<file path="src/rtl/mem_access_ctrl.sv">
// MEM-stage data-memory access controller: req/ack bus handshake, byte lanes,
// load extension, pipeline stall, misalignment and bus-timeout reporting.
module mem_access_ctrl #(
   parameter int TIMEOUT = 16,
   parameter int CNT_W   = 5
) (
   input  logic        clk,
   input  logic        reset,
   input  logic        MemRead_M,
   input  logic        MemWrite_M,
   input  logic [2:0]  MemOp_M,
   input  logic [31:0] ALUresult_M,
   input  logic [31:0] Read2_M,
   input  logic        mem_ack,
   input  logic [31:0] mem_rdata,
   output logic        mem_req,
   output logic        mem_we,
   output logic [31:0] mem_addr,
   output logic [3:0]  mem_be,
   output logic [31:0] mem_wdata,
   output logic [31:0] MemData_M,
   output logic        mem_stall,
   output logic        addr_exc,
   output logic        bus_err
);

   typedef enum logic [1:0] {
      IDLE = 2'b00,
      REQ  = 2'b01,
      DONE = 2'b10
   } state_t;

   state_t           state;
   logic [CNT_W-1:0] cnt;
   logic [31:0]      rdata_q;

   logic        access;
   logic        is_half;
   logic        is_byte;
   logic        is_signed;
   logic        start;
   logic        timeout_hit;
   logic [3:0]  be_calc;
   logic [31:0] wdata_calc;
   logic [31:0] lane;
   logic [31:0] load_ext;

   // Access-size decode; unlisted encodings behave as word accesses
   always_comb begin
      is_half   = 1'b0;
      is_byte   = 1'b0;
      is_signed = 1'b1;
      case (MemOp_M)
         3'b001: is_half = 1'b1;
         3'b010: begin
            is_half   = 1'b1;
            is_signed = 1'b0;
         end
         3'b011: is_byte = 1'b1;
         3'b100: begin
            is_byte   = 1'b1;
            is_signed = 1'b0;
         end
         default: begin
            is_half   = 1'b0;
            is_byte   = 1'b0;
            is_signed = 1'b1;
         end
      endcase
   end

   assign access   = MemRead_M | MemWrite_M;
   assign addr_exc = access & ((!is_half && !is_byte && (ALUresult_M[1:0] != 2'b00)) ||
                               (is_half && ALUresult_M[0]));
   assign start    = access & !addr_exc;

   // Byte enables and replicated store lanes for the current EX/MEM contents
   always_comb begin
      be_calc    = 4'b1111;
      wdata_calc = Read2_M;
      if (is_half) begin
         be_calc    = 4'b0011 << ALUresult_M[1:0];
         wdata_calc = {2{Read2_M[15:0]}};
      end else if (is_byte) begin
         be_calc    = 4'b0001 << ALUresult_M[1:0];
         wdata_calc = {4{Read2_M[7:0]}};
      end else begin
         be_calc    = 4'b1111;
         wdata_calc = Read2_M;
      end
   end

   // Load lane extraction and sign/zero extension from the latched read word
   always_comb begin
      lane     = rdata_q >> {ALUresult_M[1:0], 3'b000};
      load_ext = lane;
      if (is_half) begin
         load_ext = {{16{is_signed & lane[15]}}, lane[15:0]};
      end else if (is_byte) begin
         load_ext = {{24{is_signed & lane[7]}}, lane[7:0]};
      end else begin
         load_ext = lane;
      end
   end

   assign timeout_hit = (cnt == CNT_W'(TIMEOUT - 1));
   assign mem_addr    = {ALUresult_M[31:2], 2'b00};
   assign mem_wdata   = wdata_calc;
   assign MemData_M   = (state == DONE) ? load_ext : 32'h0000_0000;
   assign bus_err     = (state == REQ) & timeout_hit & !mem_ack;
   // IDLE term is gated by reset so the stall drops at once when reset asserts
   assign mem_stall   = (state == REQ) | (reset & (state == IDLE) & start);

   // Access FSM with registered bus request, write strobe and byte enables
   always_ff @(posedge clk or negedge reset) begin
      if (!reset) begin
         state   <= IDLE;
         cnt     <= {CNT_W{1'b0}};
         rdata_q <= 32'h0000_0000;
         mem_req <= 1'b0;
         mem_we  <= 1'b0;
         mem_be  <= 4'b0000;
      end else begin
         case (state)
            IDLE: begin
               cnt <= {CNT_W{1'b0}};
               if (start) begin
                  state   <= REQ;
                  mem_req <= 1'b1;
                  mem_we  <= MemWrite_M;
                  mem_be  <= be_calc;
               end
            end
            REQ: begin
               if (mem_ack || timeout_hit) begin
                  rdata_q <= mem_ack ? mem_rdata : 32'h0000_0000;
                  state   <= DONE;
                  mem_req <= 1'b0;
                  mem_we  <= 1'b0;
                  mem_be  <= 4'b0000;
               end else begin
                  cnt <= cnt + CNT_W'(1);
               end
            end
            DONE: begin
               state <= IDLE;
            end
            default: begin
               state   <= IDLE;
               mem_req <= 1'b0;
               mem_we  <= 1'b0;
               mem_be  <= 4'b0000;
            end
         endcase
      end
   end

endmodule
</file>
<file path="config.mk">
export PLATFORM = asap7
export DESIGN_NAME = mem_access_ctrl
export DESIGN_NICKNAME = d
export VERILOG_FILES = /design/src/rtl/mem_access_ctrl.sv
export SDC_FILE = /design/constraint.sdc
export NUM_CORES = 1
export LEC_CHECK = 0
export BUFFER_PORTS_ARGS = -buffer_cell BUFx2_ASAP7_75t_R
export CORE_ASPECT_RATIO = 1.5
export CORE_MARGIN = 0.75
export CORE_UTILIZATION = 48
export CORNER = TC
export CTS_CLUSTER_SIZE = 20
export DETAILED_ROUTE_END_ITERATION = 12
export PLACE_DENSITY = 0.83
export SLEW_MARGIN = 25
export SYNTH_ARGS = -nofsm -noshare
export SYNTH_HDL_FRONTEND = slang
export SYNTH_SLANG_ARGS = --single-unit
</file>
<file path="constraint.sdc">
# times in ps, capacitances in fF
create_clock -name clk -period 347 [get_ports clk]
set_input_delay 69.4 -clock clk [delete_from_list [all_inputs] [get_ports clk]]
set_output_delay 69.4 -clock clk [all_outputs]
set_load 2 [all_outputs]
</file>
==> run_results.csv, run 1 <==
group,metric,value,unit
floorplan,die_y,14.3,µm
synthesis,ys_seq_area_frac,0.324,
worst_setup_path,critical_path.max_stage_delay,66,ps
finish,drive_above_1_share,0.485,
synthesis,syn-cell-area,52.7,µm²
synthesis,syn_avg_cell_area,0.122,µm²
place,io_buffers,146,
sta,relSlewSlack,0.569,
pwr,power_frac_clock,0.117,
detailed_routing,route.m3.wl,719,µm
pwr,power.switching,305,µW
floorplan,die_w,10.1,µm
detailed_routing,drt_iter0_drc,108,
detailed_routing,ant_nets,0,
detailed_routing,wl,1.35,mm
detailed_routing,highest_layer,"M6",
sta,final_hold_viol_count,0,
sta,final.setup_skew,3.44,ps
place,dpl.cell_count,667,
run,drv_cap,0,
clocking,postCtsHoldBufs,0,
clocking,htreeDepth,2,
detailed_routing,vias_per_cell,6.74,
finish,final_core_util,0.624,
clocking,cts.clk_slew.worst_paths,25,ps
worst_setup_path,crit_required,278,ps
finish,final_common_cell,"BUFx2",
worst_setup_path,cpMaxStageDelayCell,"DFFASRHQNx1",
global_route,grt_pass1_vias,4409,
sta,setup_slack,-28.8,ps
pwr,peakVddDrop,3510,µV
synthesis,synth_ff_type,"DFFASRHQNx1",
global_route,grt_overflow_total,0,
synthesis,synthCells,432,
global_route,grt_max_degree,46,
pwr,p_per_area,11400,nW/µm²
sta,drv_slew,0,
worst_setup_path,cpMostUsedCell,"OA211x2",
worst_setup_path,path_class,"flop to output port",
worst_setup_path,path_cells,"NAND2x1 > OA211x2 > OA211x2 > AO21x2 > OA21x2 > BUFx6f",
clocking,cts_sinks,45,
global_route,grt_pass1_wl,2.10,mm
worst_setup_path,critPathMaxFanout,8,
floorplan,die_area,144,µm²
synthesis,synth_area_leaders,"DFFASRHQNx1 (32%), BUFx2 (9.5%), OA21x2 (7.9%)",
worst_setup_path,cp-startpoint,"rdata_q[31]$_DFFE_PN0P_",
place,place_congestion,0.578,
worst_setup_path,cp_data_arrival_time,306,ps
run_status,outcome,"complete, but fails checks",
clocking,cts_buffers,5,
floorplan,row_count,47,
pwr,power.internal,468,µW
detailed_routing,wl_m2,412,µm
detailed_routing,firstDrtPassIters,4,
floorplan,core,108,µm²
finish,fin_nets,689,
detailed_routing,post-route-drc-count,0,
synthesis,synth_top_area_frac,0.324,
synthesis,yosysTopAreaCell,"DFFASRHQNx1",
sta,setup_viol,29,
sta,max_freq,2660,MHz
worst_setup_path,reg2reg_from,"cnt[1]$_DFFE_PN0P_",
pwr,switching_share,0.395,
clocking,root_buffer,"BUFx4",
sta,rsz0062_at_grt,"true",
run_status,violations,"setup timing",
floorplan,io_pins,209,
sta,tightestPinTransition,138,ps
pwr,p_leak,53.6,nW
sta,post-route-min-period,376,ps
worst_setup_path,crit_path_start_kind,"flop",
clocking,cts.path.max_buffers,2,
floorplan,start_util,0.487,
min_path,min_from,"mem_rdata[2]",
detailed_routing,vias,4584,
synthesis,async_flop_share,1.00,
finish,final_cell_mix,"BUFx2 (122), INVx1 (49), DFFASRHQNx1 (45), TIEHIx1 (45), OA21x2 (41)",
pwr,p_comb_frac,0.504,
detailed_routing,wl_m4,144,µm
sta,fin_crit_sh,1.08,
global_route,track_usage,0.112,
finish,areaGrowthSynthToFinish,28.3,%
clocking,clk_latency,57,ps
synthesis,yosys_register_bits,45,
worst_setup_path,critPathCaptureType,"output port",
detailed_routing,wl_per_cell,1.98,µm
place,dp_hpwl,1.06,mm
finish,antenna_cells,0,
pwr,pwr-share-seq,0.379,
finish,final_cells,680,
synthesis,yosysUniqueCellTypes,31,
synthesis,synth_warnings,1,
place,dp_worst_setup_slack,-10.2,ps
min_path,hold_path.class,"input port to flop",
clocking,cts_tree,"done",
## kinds of logic (layout without fill, tap and decap cells)
kind of cell | count (synthesis) | in the layout | synth area share
AOI/OAI and AO/OA | 157 | 158 | 0.345
buffers and inverters | 124 | 232 | 0.150
and+or+nand+nor | 101 | 101 | 0.171
DFF | 45 | 45 | 0.324
xor gates and xnor gates | 3 | 3 | 0.00913
other | 2 | 47 | 0.00166
## repair_timing
item / 4_1_cts / 5_1_grt
endpoints found under the hold margin: 0 / 0
cloned: 1 / 0
setup buffers: 2 / 2
pin swaps: 10 / 10
gates resized for setup: 41 / 4
setup endpoints to repair: 33 / 30
## synth_stat cells (all sizes together) (4+ instances only)
master,n
BUF,74
INV,50
DFFASRHQN,45
OA21,41
AND2,32
AO32,32
AO21,29
NAND2,22
OA211,18
NOR2,16
AOI211,14
OR3,11
AND3,10
AO221,9
AOI21,6
OAI21,4
OR4,4
## per-stage QoR
stage,power (mW),TNS (ps),cell area [µm²],hold WS (ps)
3_3_place_gp,0.659,-80.2,64.8,56.5
3_5_place_dp,0.666,-141,64.8,57.9
6_report,0.773,-535,67.6,31.8
5_1_grt,0.801,-701,67.6,28.6
4_1_cts,0.766,-438,67.2,30.6
2_1_floorplan,0.588,0,54.7,48.2
## worst paths after layout
path,to,slack [ps],cells after the start
setup / recovery,MemData_M[21],-29,6
hold / removal,rdata_q[2]$_DFFE_PN0P_,32,2
setup reg to reg,rdata_q[5]$_DFFE_PN0P_,66,4
hold reg to reg,mem_we$_DFFE_PN0P_,57,1
max in group asynchronous,mem_req$_DFFE_PN0P_,260,2
min in group asynchronous,rdata_q[5]$_DFFE_PN0P_,50,2
## sequential cells by signal (all words and copies together) (netlist names)
signal   count
cnt          5
mem_be       4
mem_req      1
mem_we       1
rdata_q     32
state        2
## area by class of cell
type	instances	area, µm²
fillers	598	40.7
well taps	94	2.74
multi-input cells	262	27.9
inverters	50	2.25
tie cells	47	2.06
flip-flops and latches	45	17.1
repair buffers	174	14.8
clock inverters	2	0.146
clock buffers	6	0.714
## worst max-delay path, delay by kind of cell, from the launching register on
family / cells / cell delay, ps
AO/OA/AOI/OAI: 4 / 147
flip-flops: 1 / 66
buffers and inverters: 1 / 18
AND/OR/NAND/NOR: 1 / 14
## power by group through the flow
stage | Sequential, mW | Combinational (mW) | Clock (mW)
floorplan | 0.288 | 0.300 | 0
global placement | 0.296 | 0.363 | 0
detailed placement | 0.298 | 0.368 | 0
CTS | 0.293 | 0.381 | 0.0910
global route | 0.298 | 0.408 | 0.0952
finish | 0.293 | 0.390 | 0.0905
## routing by layer
layer | global-route usage | up-vias
M7 | 0 | -
M6 | 0.00375 | 0
M5 | 0.0435 | 12
M4 | 0.0266 | 102
M3 | 0.251 | 329
M2 | 0.219 | 2402
M1 | - | 1739
(Power assumes the default switching activity.)
==> inputs of run 2 (changes only) <==
--- a/config.mk
+++ b/config.mk
@@ -13,6 +13,7 @@
 export CTS_CLUSTER_SIZE = 20
 export DETAILED_ROUTE_END_ITERATION = 12
 export PLACE_DENSITY = 0.83
+export RECOVER_POWER = 100
 export SLEW_MARGIN = 25
 export SYNTH_ARGS = -nofsm -noshare
 export SYNTH_HDL_FRONTEND = slang
==> run 2 against run 1 <==
  * The flow still finishes with violations (setup timing)
  * Routed wire length is 0.22% higher
  * Critical path depth unchanged
  * Clock skew decreased by 0.18 ps
  * First-iteration DRC count increased by 12%
  * Combinational power about the same
  * Via count rose by 0.63%
  * Die area stayed put
  * Maximum frequency about the same
==> run_results.csv, run 2 (same netlist as run 1, synthesis figures left out) <==
group,metric,value,unit
sta,drv_slew,0,
worst_setup_path,critPathMaxFanout,8,
worst_setup_path,crit_path_start_kind,"flop",
run_status,violations,"setup timing",
global_route,grt_pass1_wl,2.10,mm
sta,post-route-min-period,375,ps
detailed_routing,ant_nets,0,
detailed_routing,wl_m2,405,µm
run_status,outcome,"complete, but fails checks",
global_route,grt_overflow_total,0,
detailed_routing,highest_layer,"M6",
finish,areaGrowthSynthToFinish,28.0,%
pwr,p_per_area,11400,nW/µm²
clocking,cts_sinks,45,
clocking,cts.path.max_buffers,2,
worst_setup_path,cpMaxStageDelayCell,"DFFASRHQNx1",
worst_setup_path,cpMostUsedCell,"OA211x2",
floorplan,die_area,144,µm²
detailed_routing,vias,4613,
clocking,cts_buffers,5,
finish,top_register,"rdata_q",
sta,max_freq,2660,MHz
sta,final.setup_skew,3.26,ps
worst_setup_path,path_cells,"NAND2x1 > OA211x2 > OA211x2 > AO21x2 > OA21x2 > BUFx6f",
finish,fin_nets,689,
floorplan,io_pins,209,
global_route,grt_pass1_vias,4409,
worst_setup_path,critical_path.max_stage_delay,66,ps
detailed_routing,route.m3.wl,713,µm
detailed_routing,post-route-drc-count,0,
pwr,power.total,770,µW
sta,tightestPinTransition,195,ps
sta,final_hold_viol_count,0,
global_route,track_usage,0.112,
place,dpl.cell_count,667,
place,io_buffers,146,
worst_setup_path,path_class,"flop to output port",
floorplan,die_y,14.3,µm
floorplan,core,108,µm²
worst_setup_path,cp_data_arrival_time,306,ps
floorplan,row_count,47,
sta,setup_viol,30,
finish,final_core_util,0.623,
sta,rsz0062_at_grt,"true",
pwr,peakVddDrop,3480,µV
detailed_routing,drt_iter0_drc,121,
sta,fin_crit_sh,1.08,
finish,final_common_cell,"BUFx2",
worst_setup_path,crit_required,278,ps
worst_setup_path,r2r_slack,66,ps
detailed_routing,firstDrtPassIters,4,
clocking,clk_latency,57,ps
detailed_routing,wl_per_cell,1.99,µm
detailed_routing,wl_m4,160,µm
clocking,postCtsHoldBufs,0,
worst_setup_path,critPathCaptureType,"output port",
clocking,htreeDepth,2,
finish,final_cells,680,
sta,setup_slack,-28.5,ps
finish,antenna_cells,0,
place,place_congestion,0.578,
clocking,cts_tree,"done",
clocking,cts.clk_slew.worst_paths,26,ps
finish,drive_above_1_share,0.483,
global_route,grt_max_degree,46,
finish,largest_reg_flops,32,
run,drv_cap,0,
floorplan,start_util,0.487,
detailed_routing,vias_per_cell,6.78,
sta,relSlewSlack,0.392,
floorplan,die_w,10.1,µm
finish,top_regs,"rdata_q (32), cnt (5), mem_be (4)",
min_path,hold_path.class,"input port to flop",
pwr,p_leak,53.3,nW
detailed_routing,wl,1.35,mm
finish,final_cell_mix,"BUFx2 (127), INVx1 (49), DFFASRHQNx1 (45), TIEHIx1 (45), OA21x2 (41)",
place,dp_hpwl,1.06,mm
finish,nFillCells,604,
clocking,root_buffer,"BUFx4",
[run 2: critical path, delay by kind of cell (launching register included)]
family / cells / cell delay, ps
buffers and inverters: 1 / 18
and+or+nand+nor: 1 / 15
AOI/OAI and AO/OA: 4 / 147
DFF: 1 / 66
[run 2: what timing repair did]
item | CTS | global route
gates resized for setup | 41 | 4
setup endpoints to repair | 33 | 30
pin swaps | 10 | 10
setup buffers | 2 | 2
gates cloned | 1 | 0
[run 2: metal layers]
layer  GRT usage  vias to the layer above
M2         0.219                     2408
M6       0.00375                        0
M4        0.0266                      104
M5        0.0435                       12
M3         0.251                      350
M7             0                        -
M1             -                     1739
[run 2: stage by stage]
stage,setup TNS [ps],cell area [µm²],hold slack (ps),setup WS [ps]
floorplan,0,54.7,48.2,3.40
global route,-715,67.5,28.6,-35.5
detailed placement,-141,64.8,57.9,-10.2
finish,-520,67.5,31.5,-28.5
CTS,-438,67.2,30.6,-24.4
global placement,-80.2,64.8,56.5,-5.63
[run 2: power by group]
group / switching, mW / internal (mW) / total, mW
clock: 0.0498 / 0.0406 / 0.0903
combinational: 0.197 / 0.191 / 0.387
sequential: 0.0582 / 0.234 / 0.292
total: 0.305 / 0.466 / 0.770
[run 2: cell type report]
cell class,count,area [µm²],area share
multi-input cells,262,27.8,0.412
flip-flops and latches,45,17.1,0.253
repair buffers,174,14.7,0.218
well taps,94,2.74,0.0406
inverters,50,2.25,0.0333
tie cells,47,2.06,0.0305
clock buffers,6,0.714,0.0106
clock inverters,2,0.146,0.00216
[run 2: final timing paths]
kind	from	depth (start not counted)	end
worst max-delay path	rdata_q[31]$_DFFE_PN0P_	6	MemData_M[21]
worst min-delay path	mem_rdata[2]	2	rdata_q[2]$_DFFE_PN0P_
worst max register to register	cnt[1]$_DFFE_PN0P_	4	rdata_q[5]$_DFFE_PN0P_
worst min register to register	mem_we$_DFFE_PN0P_	1	mem_we$_DFFE_PN0P_
max in group asynchronous	reset	2	mem_req$_DFFE_PN0P_
min in group asynchronous	reset	2	rdata_q[5]$_DFFE_PN0P_
==> inputs of run 3 (changes only) <==
--- a/config.mk
+++ b/config.mk
@@ -5,14 +5,14 @@
 export SDC_FILE = /design/constraint.sdc
 export NUM_CORES = 1
 export LEC_CHECK = 0
-export BUFFER_PORTS_ARGS = -buffer_cell BUFx2_ASAP7_75t_R
 export CORE_ASPECT_RATIO = 1.5
 export CORE_MARGIN = 0.75
-export CORE_UTILIZATION = 48
+export CORE_UTILIZATION = 50
 export CORNER = TC
 export CTS_CLUSTER_SIZE = 20
 export DETAILED_ROUTE_END_ITERATION = 12
-export PLACE_DENSITY = 0.83
+export DONT_BUFFER_PORTS = 1
+export PLACE_DENSITY = 0.68
 export RECOVER_POWER = 100
 export SLEW_MARGIN = 25
 export SYNTH_ARGS = -nofsm -noshare
==> run 3 against run 2 <==
  * The flow still finishes with violations (setup timing)
  * Hold slack got worse by 20 ps
  * First-iteration DRC count decreased by 16%
  * Global-route usage is 1.3 points lower
  * Final area shrank 21%
  * Maximum frequency up 5.9%
  * Total power decreased by 11%
  * Final cell count down 24%
  * Sequential share of layout area grew 6.6 points
  * Utilization fell by 11 points
  * Sequential power barely moved
  * Critical endpoint unchanged
  * Non-clock buffer count decreased by 164
==> run_results.csv, run 3 (same netlist as run 1, synthesis figures left out) <==
group,metric,value,unit
place,io_buffers,0,
global_route,grtUsagem2,0.188,
min_path,hold_depth,1,
sta,final.setup_skew,4.25,ps
finish,top_register,"rdata_q",
floorplan,die_area,139,µm²
floorplan,die_w,9.88,µm
global_route,track_usage,0.0998,
sta,setup_slack,-7.45,ps
run_status,outcome,"complete, but fails checks",
finish,areaGrowthSynthToFinish,1.58,%
sta,tightestPinTransition,200,ps
detailed_routing,ant_nets,0,
run,drv_cap,0,
place,dp_hpwl,877,µm
finish,largest_reg_flops,32,
clocking,cts_sinks,45,
finish,nFillCells,594,
floorplan,core,104,µm²
finish,final_common_cell,"INVx1",
sta,setup_viol,18,
worst_setup_path,reg2reg_from,"state[0]$_DFFE_PN0P_",
clocking,clk_latency,58,ps
detailed_routing,wl_per_cell,2.26,µm
min_path,min_from,"mem_rdata[21]",
clocking,cts_tree,"done",
finish,top_regs,"rdata_q (32), cnt (5), mem_be (4)",
place,dpl.cell_count,503,
floorplan,row_count,46,
detailed_routing,drt_iter0_drc,102,
finish,drive_above_1_share,0.284,
detailed_routing,firstDrtPassIters,4,
floorplan,io_pins,209,
worst_setup_path,cp_data_arrival_time,285,ps
global_route,grt_overflow_total,0,
sta,max_freq,2820,MHz
pwr,peakVddDrop,4130,µV
finish,final_cell_mix,"INVx1 (49), DFFASRHQNx1 (45), TIEHIx1 (45), OA21x2 (41), AO32x1 (32)",
floorplan,die_y,14.1,µm
detailed_routing,wl,1.16,mm
place,placed_cell_area,52.4,µm²
global_route,use_m4,0.0571,
worst_setup_path,critPathMaxFanout,8,
place,place_congestion,0.577,
min_path,hold_path.class,"input port to flop",
pwr,p_leak,33.8,nW
worst_setup_path,cp-startpoint,"rdata_q[15]$_DFFE_PN0P_",
worst_setup_path,crit_path_start_kind,"flop",
detailed_routing,post-route-drc-count,0,
floorplan,start_util,0.507,
global_route,grt_busiest_layer,"M3",
run_status,violations,"setup timing",
finish,design_area,53.5,µm²
sta,hold_ws,12.0,ps
pwr,power.total,688,µW
detailed_routing,vias,3852,
sta,drv_slew,0,
worst_setup_path,reg2regPathDepth,5,
global_route,grt_max_degree,53,
clocking,htreeDepth,2,
sta,rsz0062_at_grt,"true",
worst_setup_path,critPathCaptureType,"output port",
sta,fin_crit_sh,1.02,
clocking,root_buffer,"BUFx4",
sta,post-route-min-period,354,ps
global_route,grt_pass1_vias,3456,
finish,multiInputGateArea,27.9,µm²
worst_setup_path,crit_required,278,ps
sta,final_hold_viol_count,0,
clocking,cts.path.max_buffers,2,
global_route,grt_pass1_wl,1.77,mm
clocking,cts_buffers,5,
finish,final_cells,514,
finish,fin_nets,525,
clocking,cts.clk_slew.worst_paths,29,ps
sta,relSlewSlack,0.374,
finish,final_core_util,0.515,
detailed_routing,vias_per_cell,7.49,
pwr,p_per_area,12900,nW/µm²
global_route,m3_usage,0.203,
finish,seq_area,17.1,µm²
worst_setup_path,path_class,"flop to output port",
finish,antenna_cells,0,
-- run 3: cell types whose count changed in the layout (fill, tap and decap cells not counted), sizes merged --
cell / previous run / this run
BUF: 180 / 15
INV: 52 / 53
-- run 3: routing by layer --
layer / wire length, µm / vias to the layer above
M1: - / 1411
M2: 346 / 2029
M3: 559 / 300
M4: 188 / 108
M5: 65 / 4
M6: 0 / 0
M7: 0 / -
-- run 3: worst max-delay path, cell delays in order (launching register included) --
cell         delay (ps)
DFFASRHQNx1          67
NAND2x1              12
OA211x2              38
OA211x2              38
AO21x2               39
OA21x2               32
-- run 3: final timing paths --
| check | endpoint | slack [ps] |
|---|---|---|
| max | MemData_M[21] | -7 |
| min in group asynchronous | rdata_q[20]$_DFFE_PN0P_ | 42 |
| max reg2reg | cnt[1]$_DFFE_PN0P_ | 56 |
| min reg2reg | mem_we$_DFFE_PN0P_ | 56 |
| max in group asynchronous | mem_req$_DFFE_PN0P_ | 260 |
| min | rdata_q[21]$_DFFE_PN0P_ | 12 |
-- run 3: final cells by class --
class	count	area share
Tie cell	47	0.0384
Sequential cell	45	0.319
Inverter	50	0.0419
Clock inverter	3	0.00490
Tap cell	92	0.0501
Timing Repair Buffer	10	0.0161
Multi-Input combinational cell	262	0.520
Clock buffer	5	0.00953
-- run 3: power breakdown --
group / leakage, nW / internal [mW] / switching [mW] / total [mW]
Clock: 0.904 / 0.0307 / 0.0539 / 0.0846
Sequential: 7.44 / 0.234 / 0.0599 / 0.294
Combinational: 25.5 / 0.142 / 0.168 / 0.310
-- run 3: timing repair --
item | in CTS | in global routing
hold buffers | 1 | 0
setup buffers | 1 | 0
pin swaps | 0 | 0
cloned | 1 | 0
endpoints found under the setup margin | 19 | 32
gates resized for setup | 3 | 1
hold endpoints to repair | 45 | 0
-- run 3: through the flow --
step | TNS [ps] | worst slack, ps
floorplan | 0 | 3.40
global route | -236 | -14.9
detailed placement | 0 | 32.2
global placement | 0 | 36.0
finish | -100 | -7.45
CTS | -104 | -7.60
